## src/rtl/acc_register_ctrl.sv

```systemverilog
// acc_register_ctrl: accumulation register and controller placed downstream of
// the signed adder. Captures the adder sum on each accepted term, feeds the
// running value back through acc_out, counts num_terms accepted terms and
// presents the final sum on a valid/ready output port.
//
// Build option: define ACC_SATURATE_EN to clamp the accumulator on overflow;
// when undefined, overflowing sums wrap (two's complement). The sticky ovf
// flag behaves identically in both builds.
module acc_register_ctrl #(
  parameter int IN_WIDTH  = 17,
  parameter int ACC_WIDTH = 16,
  parameter int CNT_WIDTH = 8
) (
  input  logic                        clk,
  input  logic                        rst,
  input  logic                        start,
  input  logic [CNT_WIDTH-1:0]        num_terms,
  input  logic                        in_valid,
  output logic                        in_ready,
  input  logic signed [IN_WIDTH-1:0]  in_data,
  output logic signed [ACC_WIDTH-1:0] acc_out,
  output logic                        out_valid,
  input  logic                        out_ready,
  output logic signed [ACC_WIDTH-1:0] out_data,
  output logic                        ovf,
  output logic                        busy
);

  typedef enum logic [1:0] {
    IDLE  = 2'd0,
    ACCUM = 2'd1,
    DONE  = 2'd2
  } state_e;

  // Bits that must all match for in_data to fit in ACC_WIDTH signed bits.
  localparam int TOP_W = IN_WIDTH - ACC_WIDTH + 1;

  localparam logic signed [ACC_WIDTH-1:0] ACC_MAX = {1'b0, {(ACC_WIDTH-1){1'b1}}};
  localparam logic signed [ACC_WIDTH-1:0] ACC_MIN = {1'b1, {(ACC_WIDTH-1){1'b0}}};

  state_e                      state_q;
  logic [CNT_WIDTH-1:0]        remaining_q;
  logic signed [ACC_WIDTH-1:0] acc_q;
  logic                        ovf_q;
  logic                        in_ready_q;
  logic                        out_valid_q;
  logic                        busy_q;

  logic [TOP_W-1:0]            top_bits;
  logic                        in_ovf;
  logic signed [ACC_WIDTH-1:0] acc_d;

  assign top_bits = in_data[IN_WIDTH-1:ACC_WIDTH-1];

  // Narrow the adder sum to accumulator width and flag sums that do not fit.
  always_comb begin
    // NOTE: every always_comb output gets a default first so no path leaves
    // it unassigned, which would otherwise infer a latch.
    in_ovf = !((&top_bits) || !(|top_bits));
    acc_d  = in_data[ACC_WIDTH-1:0];
`ifdef ACC_SATURATE_EN
    if (in_ovf) begin
      acc_d = in_data[IN_WIDTH-1] ? ACC_MIN : ACC_MAX;
    end
`else
    // Overflow keeps the wrapped low bits already selected above.
`endif
  end

  // Control FSM, term counter, accumulator and registered handshake outputs.
  always_ff @(posedge clk) begin
    // NOTE: sequential state uses non-blocking assignments so every register
    // samples pre-edge values; reset is synchronous and wins over everything.
    if (rst) begin
      state_q     <= IDLE;
      remaining_q <= '0;
      acc_q       <= '0;
      ovf_q       <= 1'b0;
      in_ready_q  <= 1'b0;
      out_valid_q <= 1'b0;
      busy_q      <= 1'b0;
    end else begin
      unique case (state_q)
        IDLE: begin
          if (start) begin
            remaining_q <= num_terms;
            acc_q       <= '0;
            ovf_q       <= 1'b0;
            busy_q      <= 1'b1;
            if (num_terms != '0) begin
              state_q    <= ACCUM;
              in_ready_q <= 1'b1;
            end else begin
              // Zero terms: result of 0, out_valid raised one cycle later.
              state_q    <= DONE;
            end
          end
        end
        ACCUM: begin
          if (in_valid) begin
            acc_q       <= acc_d;
            remaining_q <= remaining_q - CNT_WIDTH'(1);
            if (in_ovf) begin
              ovf_q <= 1'b1;
            end
            if (remaining_q == CNT_WIDTH'(1)) begin
              state_q     <= DONE;
              in_ready_q  <= 1'b0;
              out_valid_q <= 1'b1;
            end
          end
        end
        DONE: begin
          if (out_valid_q && out_ready) begin
            state_q     <= IDLE;
            out_valid_q <= 1'b0;
            busy_q      <= 1'b0;
          end else begin
            out_valid_q <= 1'b1;
          end
        end
        default: begin
          state_q <= IDLE;
        end
      endcase
    end
  end

  assign in_ready  = in_ready_q;
  assign out_valid = out_valid_q;
  assign acc_out   = acc_q;
  assign out_data  = acc_q;
  assign ovf       = ovf_q;
  assign busy      = busy_q;

endmodule

```

## config.mk

```make
export PLATFORM = ihp-sg13g2
export DESIGN_NAME = acc_register_ctrl
export DESIGN_NICKNAME = d
export VERILOG_FILES = /design/src/rtl/acc_register_ctrl.sv
export SDC_FILE = /design/constraint.sdc
export NUM_CORES = 1
export LEC_CHECK = 0
export ABC_AREA = 1
export BUFFER_PORTS_ARGS = -buffer_cell sg13g2_buf_1
export CAP_MARGIN = 30
export CORE_MARGIN = 25
export CORE_UTILIZATION = 56
export DETAILED_ROUTE_END_ITERATION = 6
export PLACE_DENSITY = 0.87
export SLEW_MARGIN = 10
export SYNTH_ARGS = -nofsm -noshare
export SYNTH_HDL_FRONTEND = slang
export SYNTH_SLANG_ARGS = --single-unit
export TNS_END_PERCENT = 50
```

## constraint.sdc

```tcl
create_clock -name clk -period 1.65 [get_ports clk]
set_input_delay 0.165 -clock clk [delete_from_list [all_inputs] [get_ports clk]]
set_output_delay 0.165 -clock clk [all_outputs]
set_load 0.03 [all_outputs]
```

After elaboration in Yosys (flattened, before gate mapping)
Index checks and enable logic that the tools add are counted.
Storage, ports and cells
  register bits: 30
  bits of input ports: 30
  output and inout port bits: 36
  word-level logic and storage cells: 61
Cells by class
  $add $sub $neg: 1
  equality and inequality tests: 9
  mux-type cells: 28
  reductions and logical operators: 16
Operator list (number)
  $mux 16: 2
  $pmux 16 s2: 1
  $mux 8: 2
  $pmux 8 s2: 1
  $mux 1: 12
  $ne 2x2->1 const B: 6
  $mux 2: 5
  $reduce_and 3->1: 3
  $eq 8x1->1 const B: 1
  $pmux 1 s2: 4
  $reduce_and 4->1: 2
  $reduce_bool 8->1: 1
  $sub 8x1->8 const B: 1
  $pmux 2 s3: 1
  $reduce_bool 2->1: 3
  $reduce_and 5->1: 1
  $eq 2x1->1 const B: 1
  $eq 2x2->1 const B: 1
  $logic_not 2->1: 1
  $reduce_and 2->1: 1
  $reduce_or 2->1: 1
  $logic_and 1x1->1: 1
  $logic_not 1->1: 1
  $logic_or 1x1->1: 1

Depth between registers and ports, before layout
Gate-level depths: netlist of the first run.
  word-level depth: 6
  depth in mapped cells: 9
  mapped depth without buffers: 8

Least setup slack after synthesis of the first run
OpenSTA, ideal clock, no wires.
  path type: register to register
  start: register state_q[0]
  end: register acc_q[0], in the netlist acc_out[0]
  setup time: 0.119 ns
  arrival time: 0.682 ns
  slack: 0.849 ns
  cell stages (with the launch flop): 10
  clock period less this slack: 0.801 ns
  cells stage by stage: dfrbpq_1 inv_2 nor2_2 nand2_2 nand2_2 buf_8 inv_8 buf_16 a21oi_2 nor2_1
On the way
  word-level cells in the longest chain between the ends: 3
  elaborated cells between the ends (all ways): 7
  those cells by class: eq/ne: 3; mux: 1; reduce/logical: 3
RTL lines
  from (decl): line 41  | state_e state_q;
  from (signal assigned): line 75  | state_q <= IDLE;
  from (signal assigned): line 91  | state_q <= ACCUM;
  from (signal assigned): line 95  | state_q <= DONE;
  $eq 2x1->1 or $logic_not 2->1 (tied branches): line 83  | unique case (state_q)
  $ne 2x2->1 (no source line) or $reduce_bool 2->1 (tied branches)
  $reduce_and 3->1 (no source line)
  to (signal assigned): line 77  | acc_q <= '0;
  to (signal assigned): line 87  | acc_q <= '0;
  to (signal assigned): line 101  | acc_q <= acc_d;
  to (decl): line 43  | logic signed [ACC_WIDTH-1:0] acc_q;
Several ways; a longest one is shown, not always the timed one.
A chain may end at the register's enable or synchronous reset.

Worst setup path in the final report of the first run
  start: register state_q[0]
  end: register acc_q[4], in the netlist acc_out[4]
The elaborated chain is that of the path after synthesis.

==> results of run 1 <==
==> routing by layer <==
| metal | wire (µm) | track usage, % |
|---|---|---|
| Metal2 | 3680 | 15.5 |
| Metal3 | 2890 | 8.91 |
| Metal4 | 91 | 0 |
| Metal5 | 0 | 0 |
==> flip-flops by register name (all words and copies together), names as in the netlist <==
signal and cells:
ovf 1, in_ready 1, busy 1, state_q 2, acc_out 16, out_valid 1, remaining_q 8
==> placed cells by master (no fill, tap or decap), drive strengths merged <==
master	netlist	layout
buf	26	90
nor2b	5	5
nand3	7	7
xor2	1	1
nor3	1	1
o21ai	23	23
xnor2	2	2
tiehi	1	30
dfrbpq	30	30
inv	17	19
a21oi	34	34
nand2b	7	7
nand4	1	1
nand2	34	34
nor2	38	38
==> cells in the mapped netlist, types with 2 or more instances <==
cell	count
a21oi_1	23
nor2b_1	5
buf_2	3
nand2b_1	7
o21ai_1	23
dfrbpq_1	30
nand3_1	7
inv_1	14
nor2_1	33
xnor2_1	2
a21oi_2	11
buf_1	16
buf_16	2
buf_8	4
nand2_2	5
nor2_2	5
nand2_1	29
==> power by group through the flow <==
stage / Combinational (mW) / Clock (mW) / Sequential (mW)
6_report: 1.44 / 0.372 / 1.51
3_5_place_dp: 1.45 / 0 / 1.53
3_3_place_gp: 1.43 / 0 / 1.51
4_1_cts: 1.46 / 0.379 / 1.52
2_1_floorplan: 1.15 / 0 / 1.66
5_1_grt: 1.61 / 0.416 / 1.54
==> worst register-to-register path, delay by kind of cell, from the launching register on <==
family | cells | stage delay, ns
simple gates | 2 | 0.15
buf+inv | 4 | 0.62
compound gates | 1 | 0.10
flops | 1 | 0.22
==> cell type report <==
class	count	area, µm²	share of cell area (%)
Clock buffer	9	131	3.34
Multi-Input combinational cell	153	1380	35.3
Clock inverter	2	10.9	0.279
Timing Repair Buffer	81	588	15.0
Sequential cell	30	1470	37.6
Inverter	17	112	2.88
Tie cell	30	218	5.57
==> through the flow <==
stage	total power [mW]	setup slack, ns
6_report	3.32	0.432
5_1_grt	3.56	0.306
4_1_cts	3.35	0.433
3_5_place_dp	2.98	0.451
3_3_place_gp	2.95	0.478
2_1_floorplan	2.81	0.849
==> worst max path at each step <==
stage	startpoint	end	slack (ns)
after global placement	state_q[0]	acc_out[12]	0.48
after detailed placement	state_q[0]	acc_out[4]	0.45
final	state_q[0]	acc_out[4]	0.43
after CTS	state_q[0]	acc_out[4]	0.43
after global routing	state_q[0]	acc_out[2]	0.31
after floorplan	state_q[0]	acc_out[0]	0.85
==> cells by family after synthesis <==
kind of cell | count (synthesis) | share of synthesized area, %
buffers and inverters | 43 | 13.8
other | 1 | 0.219
AO/OA/AOI/OAI | 57 | 17.4
AND/OR/NAND/NOR | 93 | 22.9
XOR/XNOR | 3 | 1.32
flip-flops | 30 | 44.4
==> summary.md, run 1 <==
| Metric | Value |
|---|---|
| Worst Setup End Kind | `register` |
| HP Start | `in_data[5]` |
| Switching Share | `39.0%` |
| Sw power | `1.30 mW` |
| H-Tree Depth | `3` |
| First-pass GRT wire length | `10400 µm` |
| Logic pwr share | `43.3%` |
| Static leakage | `114 nW` |
| Final core occ | `71.3%` |
| Worst Hold Slack | `0.127 ns` |
| Skew final | `0.00500 ns` |
| R2r worst-path depth | `7` |
| Placed cell count | `311` |
| Worst Hold Endpoint | `acc_out[5]` |
| CP cell instances | `inv_2 -> nor2_2 -> buf_1 -> buf_1 -> buf_1 -> a21oi_2 -> nor2_1` |
| Area contributors post-synth | `dfrbpq_1 (44%), nor2_1 (7.2%), nand2_1 (6.4%)` |
| Hold path cells | `3` |
| # clock sinks | `30` |
| Root buffer cell | `buf_4` |
| P per Cell Area | `851 nW/µm²` |
| CP max stage delay | `0.24 ns` |
| Design Area, Final | `3910 µm²` |
| R2r setup slk | `0.43 ns` |
| Slowest library cell on the worst path | `buf_1` |
| Syn avg cell area | `14.6 µm²` |
| CP arrival | `1.31 ns` |
| Synth Flop Type | `dfrbpq_1` |
| Antenna violation net count after detailed routing | `0` |
| RSZ-0062 raised after global routing | `no` |
| Final setup vio count | `0` |
| Max-slew violations | `0` |
| Fin nets | `352` |
| Port buffer count | `65` |
| Internal | `2.03 mW` |
| GRT Overall Usage | `5.91%` |
| GR Overflow Total | `0` |
| Cell Area, Placed | `3770 µm²` |
| CP top delay family | `buffers and inverters` |
| Hold violation total from the final report | `0` |
| HP Class | `in -> reg` |
| Reg-to-reg critical path startpoint | `state_q[0]` |
| TritonCTS clock tree | `built` |
| Worst-path clk slew | `0.04 ns` |
| Routability congestion estimate | `0.543` |
| Sequential area share after synthesis | `44.4%` |
| Maxcap violations | `0` |
| Critical path's most frequent cell | `buf_1` |
| Vias in the first global route | `1656` |
| Routed wire length per instance | `20.7 µm` |
| Area share of the largest cell type after synthesis | `44.4%` |
| Critical Path RT | `1.75 ns` |
| Reg2reg end | `acc_out[4]` |
| Cell variety after synth | `25` |
| Max-fanout violation count | `0` |
| DR vias/cell | `4.98` |
| Via count | `1604` |
| First drt pass iteration count | `4` |
| Die W | `127 µm` |
| Routed WL | `6660 µm` |
| DIE AREA | `16100 µm²` |
| Crit path kind | `reg -> reg` |
| # IOs | `66` |
| Post-synth top area cell | `dfrbpq_1` |
| Worst-skew pair later-pin latency | `0.22 ns` |
| Min Tclk post-route | `1.22 ns` |
| Share of cells above drive strength 1 | `10.6%` |
| Part of the power in registers | `45.5%` |
| Cts repair resizes | `0` |
| Diode count | `0` |
| Slew Limit Headroom | `90.5%` |
| Seq cells post-synth | `30` |
| Final period util | `73.8%` |
| Iter 0 DRT Violations | `90` |
| CTS buffer count | `9` |
| Worst-Margin Slew | `0.238 ns` |
| Initial antenna violation count | `0` |
| CP max FO | `7` |
| CTS max path bufs | `2` |
| Postcts setup bufs | `0` |
| Worst path depth | `7` |
| Cts hold-fix bufs | `0` |
| Rows | `19` |
| Synthesis-to-finish area growth | `18.0%` |
| Clk pwr share | `11.2%` |
| Fin cells | `322` |
| Die height | `127 µm` |
| Initial Util | `60.4%` |
| # DRC | `0` |
| Hpwl dp | `5560 µm` |
| Mapped Cells | `227` |
| Core Area | `5480 µm²` |
| Post-synthesis cell area | `3310 µm²` |
| Fmax | `821 MHz` |
| Status | `finished clean` |
| Worst Setup Start Kind | `register` |
| Peak supply drop | `0.00908 V` |
| Largest net degree at the start of global routing | `9` |
| Synth warn | `1` |
| # Taps | `0` |
| Number of fillers in the final layout | `282` |
| Fin Setup TNS | `0 ns` |
| Buf+Inv Stages, Crit Path | `4` |
Note: power is estimated with default switching activity, not from simulation.
==> inputs of run 2 (changes only) <==
--- a/config.mk
+++ b/config.mk
@@ -9,9 +9,9 @@
 export BUFFER_PORTS_ARGS = -buffer_cell sg13g2_buf_1
 export CAP_MARGIN = 30
 export CORE_MARGIN = 25
-export CORE_UTILIZATION = 56
+export CORE_UTILIZATION = 52
 export DETAILED_ROUTE_END_ITERATION = 6
-export PLACE_DENSITY = 0.87
+export PLACE_DENSITY = 0.82
 export SLEW_MARGIN = 10
 export SYNTH_ARGS = -nofsm -noshare
 export SYNTH_HDL_FRONTEND = slang
==> constraint.sdc (replaced) <==
create_clock -name clk -period 1.28 [get_ports clk]
set_input_delay 0.128 -clock clk [delete_from_list [all_inputs] [get_ports clk]]
set_output_delay 0.128 -clock clk [all_outputs]
set_load 0.03 [all_outputs]
==> summary.md, run 2 (synthesis results as in run 1) <==
| Metric | Value |
|---|---|
| GRT Overall Usage | `5.51%` |
| Pwr Total | `4.32 mW` |
| Largest net degree at the start of global routing | `9` |
| First drt pass iteration count | `4` |
| Iter 0 DRT Violations | `49` |
| Fmax | `929 MHz` |
| Most common cell after layout, fill and taps aside | `buf_1` |
| Worst-skew pair later-pin latency | `0.22 ns` |
| Crit path kind | `reg -> reg` |
| Synthesis-to-finish area growth | `18.9%` |
| Hold violation total from the final report | `0` |
| Maxcap violations | `0` |
| Share of cells above drive strength 1 | `12.4%` |
| HP Class | `in -> reg` |
| Placed cell count | `312` |
| Final period util | `84.1%` |
| Min Tclk post-route | `1.08 ns` |
| Max-slew violations | `0` |
| Most frequent cells in the layout | `buf_1 (76), nor2_1 (33), dfrbpq_1 (30), tiehi (30), nand2_1 (29)` |
| Worst-path clk slew | `0.04 ns` |
| Static leakage | `139 nW` |
| Critical Path RT | `1.37 ns` |
| TritonCTS clock tree | `built` |
| Die W | `130 µm` |
| Fin cells | `323` |
| Antenna violation net count after detailed routing | `0` |
| DIE AREA | `16800 µm²` |
| CTS buffer count | `9` |
| Worst Setup Start Kind | `register` |
| GR Overflow Total | `0` |
| Peak supply drop | `0.00959 V` |
| P per Cell Area | `1100 nW/µm²` |
| Status | `finished clean` |
| Final setup vio count | `0` |
| CP max FO | `8` |
| CTS max path bufs | `2` |
| Fin Setup TNS | `0 ns` |
| First-pass GRT wire length | `10400 µm` |
| CP arrival | `1.17 ns` |
| Vias in the first global route | `1617` |
| H-Tree Depth | `3` |
| Fin nets | `353` |
| Number of fillers in the final layout | `346` |
| Root buffer cell | `buf_4` |
| Die height | `130 µm` |
| Hold path cells | `3` |
| Worst-Margin Slew | `0.168 ns` |
| # IOs | `66` |
| Cts hold-fix bufs | `0` |
| Routed wire length per instance | `20.6 µm` |
| RSZ-0062 raised after global routing | `no` |
| Routability congestion estimate | `0.531` |
| Hpwl dp | `5550 µm` |
| Via count | `1618` |
| Routed WL | `6650 µm` |
| Diode count | `0` |
| Rows | `20` |
| DR vias/cell | `5.01` |
| # clock sinks | `30` |
| Skew final | `0.00329 ns` |
| # DRC | `0` |
| Cts repair resizes | `0` |
| Max-fanout violation count | `0` |
| Core Area | `5990 µm²` |
| Port buffer count | `65` |
| Initial Util | `55.3%` |
| # Taps | `0` |
| Worst Setup End Kind | `register` |
| Postcts setup bufs | `0` |
| R2r setup slk | `0.20 ns` |
| Slew Limit Headroom | `93.3%` |
| Max reg flops | `16` |
| R2r worst-path depth | `7` |
| Initial antenna violation count | `0` |
run 2: final timing paths:
| check | start | endpoint |
|---|---|---|
| max | state_q[1] | acc_out[12] |
| min | in_data[13] | acc_out[13] |
| max reg2reg | state_q[1] | acc_out[12] |
| min reg2reg | in_ready | in_ready |
run 2: worst max-delay path, cell delays in order, from the launching register on:
cell,delay (ns)
dfrbpq_1,0.21
nor2_2,0.11
nand2_2,0.09
nand2_2,0.13
buf_1,0.15
buf_4,0.14
o21ai_1,0.07
nor2_1,0.06
run 2: power breakdown:
part	total (mW)	internal, mW	switching (mW)
logic	1.89	0.604	1.29
registers	1.95	1.78	0.173
clock network	0.480	0.261	0.219
run 2: layout make-up:
cell class / instances / area [µm²] / area share (%)
Clock buffer: 9 / 131 / 3.32
Clock inverter: 2 / 10.9 / 0.276
Inverter: 17 / 112 / 2.86
Multi-Input combinational cell: 153 / 1380 / 35.0
Sequential cell: 30 / 1470 / 37.3
Tie cell: 30 / 218 / 5.53
Timing Repair Buffer: 82 / 617 / 15.7
run 2: per-layer routing:
| metal | GRT usage (%) | routed length (µm) |
|---|---|---|
| Metal2 | 13.9 | 3600 |
| Metal4 | 0 | 89 |
| Metal5 | 0 | 0 |
| Metal3 | 8.71 | 2970 |
run 2: per-stage QoR:
step	setup slack, ns	instance area, µm²	hold slack, ns	util [%]
2_1_floorplan	0.479	3520	0.181	-
3_3_place_gp	0.270	3800	0.277	63.4
3_5_place_dp	0.220	3800	0.279	63.4
4_1_cts	0.204	3940	0.0749	65.8
5_1_grt	0.120	3940	0.0725	65.8
6_report	0.203	3940	0.0839	65.8
==> inputs of run 3 (changes only) <==
==> constraint.sdc (replaced) <==
create_clock -name clk -period 1.1 [get_ports clk]
set_input_delay 0.11 -clock clk [delete_from_list [all_inputs] [get_ports clk]]
set_output_delay 0.11 -clock clk [all_outputs]
set_load 0.03 [all_outputs]
==> summary.md, run 3 (synthesis results as in run 1) <==
| Metric | Value |
|---|---|
| First drt pass iteration count | `4` |
| Worst Hold Endpoint | `acc_out[2]` |
| Routed WL | `6770 µm` |
| Pre-CTS setup slack | `0.0776 ns` |
| GR Overflow Total | `0` |
| Max reg flops | `16` |
| Rows | `20` |
| Peak supply drop | `0.0102 V` |
| Final WS setup | `0.0917 ns` |
| Min Tclk post-route | `1.01 ns` |
| Die W | `130 µm` |
| Share of cells above drive strength 1 | `13.3%` |
| Worst Setup End Kind | `register` |
| Iter 0 DRT Violations | `58` |
| R2r setup slk | `0.09 ns` |
| Buf+Inv Stages, Crit Path | `4` |
| Core Area | `5990 µm²` |
| Final period util | `91.7%` |
| RSZ-0062 raised after global routing | `no` |
| Routed wire length per instance | `20.9 µm` |
| Via count | `1607` |
| CP cell instances | `inv_2 -> nor2_2 -> buf_2 -> buf_1 -> buf_4 -> a21oi_2 -> nor2_1` |
| GRT Overall Usage | `5.66%` |
| # clock sinks | `30` |
| Worst-skew pair later-pin latency | `0.22 ns` |
| Synthesis-to-finish area growth | `20.0%` |
| Worst-path clk slew | `0.04 ns` |
| Initial antenna violation count | `0` |
| Final setup vio count | `0` |
| # DRC | `0` |
| Cts hold-fix bufs | `0` |
| DR vias/cell | `4.96` |
| CP max FO | `8` |
| Hpwl dp | `5740 µm` |
| Port buffer count | `65` |
| Vias in the first global route | `1722` |
| Max-fanout violation count | `0` |
| Max-slew violations | `0` |
| Fmax | `992 MHz` |
| Antenna violation net count after detailed routing | `0` |
| Largest net degree at the start of global routing | `9` |
| CTS max path bufs | `2` |
| Critical Path RT | `1.19 ns` |
| DIE AREA | `16800 µm²` |
| CTS buffer count | `9` |
| R2r worst-path depth | `7` |
| Slew Limit Headroom | `92.7%` |
| Diode count | `0` |
| Die height | `130 µm` |
| Skew final | `0.00298 ns` |
| HP Start | `in_data[2]` |
| CP arrival | `1.10 ns` |
| P per Cell Area | `1280 nW/µm²` |
| Fin nets | `354` |
| Maxcap violations | `0` |
| Cts repair resizes | `0` |
| Crit path kind | `reg -> reg` |
| CP max stage delay | `0.22 ns` |
| Initial Util | `55.3%` |
| TritonCTS clock tree | `built` |
| Routability congestion estimate | `0.531` |
| # IOs | `66` |
| CP top delay family | `buffers and inverters` |
| Worst-Margin Slew | `0.182 ns` |
| Hold violation total from the final report | `0` |
| Reg-to-reg critical path startpoint | `state_q[0]` |
| Postcts setup bufs | `0` |
| Most frequent cells in the layout | `buf_1 (74), nor2_1 (33), dfrbpq_1 (30), tiehi (30), nand2_1 (29)` |
| # Taps | `0` |
| Reg2reg end | `acc_out[3]` |
| Worst Setup Start Kind | `register` |
| Status | `finished clean` |
| Hold path cells | `3` |
| HP Class | `in -> reg` |
| Fin Setup TNS | `0 ns` |
| Slowest library cell on the worst path | `dfrbpq_1` |
| Static leakage | `141 nW` |
| Root buffer cell | `buf_4` |
| First-pass GRT wire length | `10800 µm` |
| Most common cell after layout, fill and taps aside | `buf_1` |
| H-Tree Depth | `3` |
-- run 3: report_power, final --
group / switching, mW / internal (mW)
registers: 0.194 / 2.07
logic: 1.52 / 0.769
clock network: 0.246 / 0.303
total: 1.96 / 3.14
-- run 3: metrics by stage --
stage,power [mW],util [%],hold WS [ns],cell area [µm²],instances
finish,5.09,66.4,0.0683,3970,324
global route,5.48,66.4,0.0472,3970,324
CTS,5.14,66.3,0.0587,3970,324
detailed placement,4.58,63.9,0.278,3830,313
global placement,4.52,63.9,0.279,3830,313
floorplan,4.22,-,0.163,3520,256
-- run 3: metal layers --
layer / wire length (µm) / global-route usage (%) / vias up
Metal1: - / - / 903
Metal5: 0 / 0 / -
Metal4: 109 / 0 / 0
Metal2: 3660 / 14.2 / 688
Metal3: 3000 / 9.04 / 16
-- run 3: how the worst max path moves through the flow --
| stage | endpoint | cells past startpoint | startpoint |
|---|---|---|---|
| 2_1_floorplan | acc_out[0] | 9 | state_q[0] |
| 3_3_place_gp | acc_out[0] | 7 | state_q[0] |
| 3_5_place_dp | acc_out[14] | 7 | state_q[0] |
| 4_1_cts | acc_out[3] | 7 | state_q[0] |
| 5_1_grt | remaining_q[6] | 8 | state_q[1] |
| 6_report | acc_out[3] | 7 | state_q[0] |
-- run 3: final cells by class --
cell class,instances,area (µm²)
clock buffers,9,131
clock inverters,2,10.9
fillers,332,2010
flip-flops and latches,30,1470
repair buffers,83,653
multi-input cells,153,1380
tie cells,30,218
inverters,17,112
-- run 3: worst register-to-register path: stages (launching register included) --
cell,delay (ns)
dfrbpq_1,0.22
inv_2,0.04
nor2_2,0.06
buf_2,0.12
buf_1,0.14
buf_4,0.17
a21oi_2,0.07
nor2_1,0.07
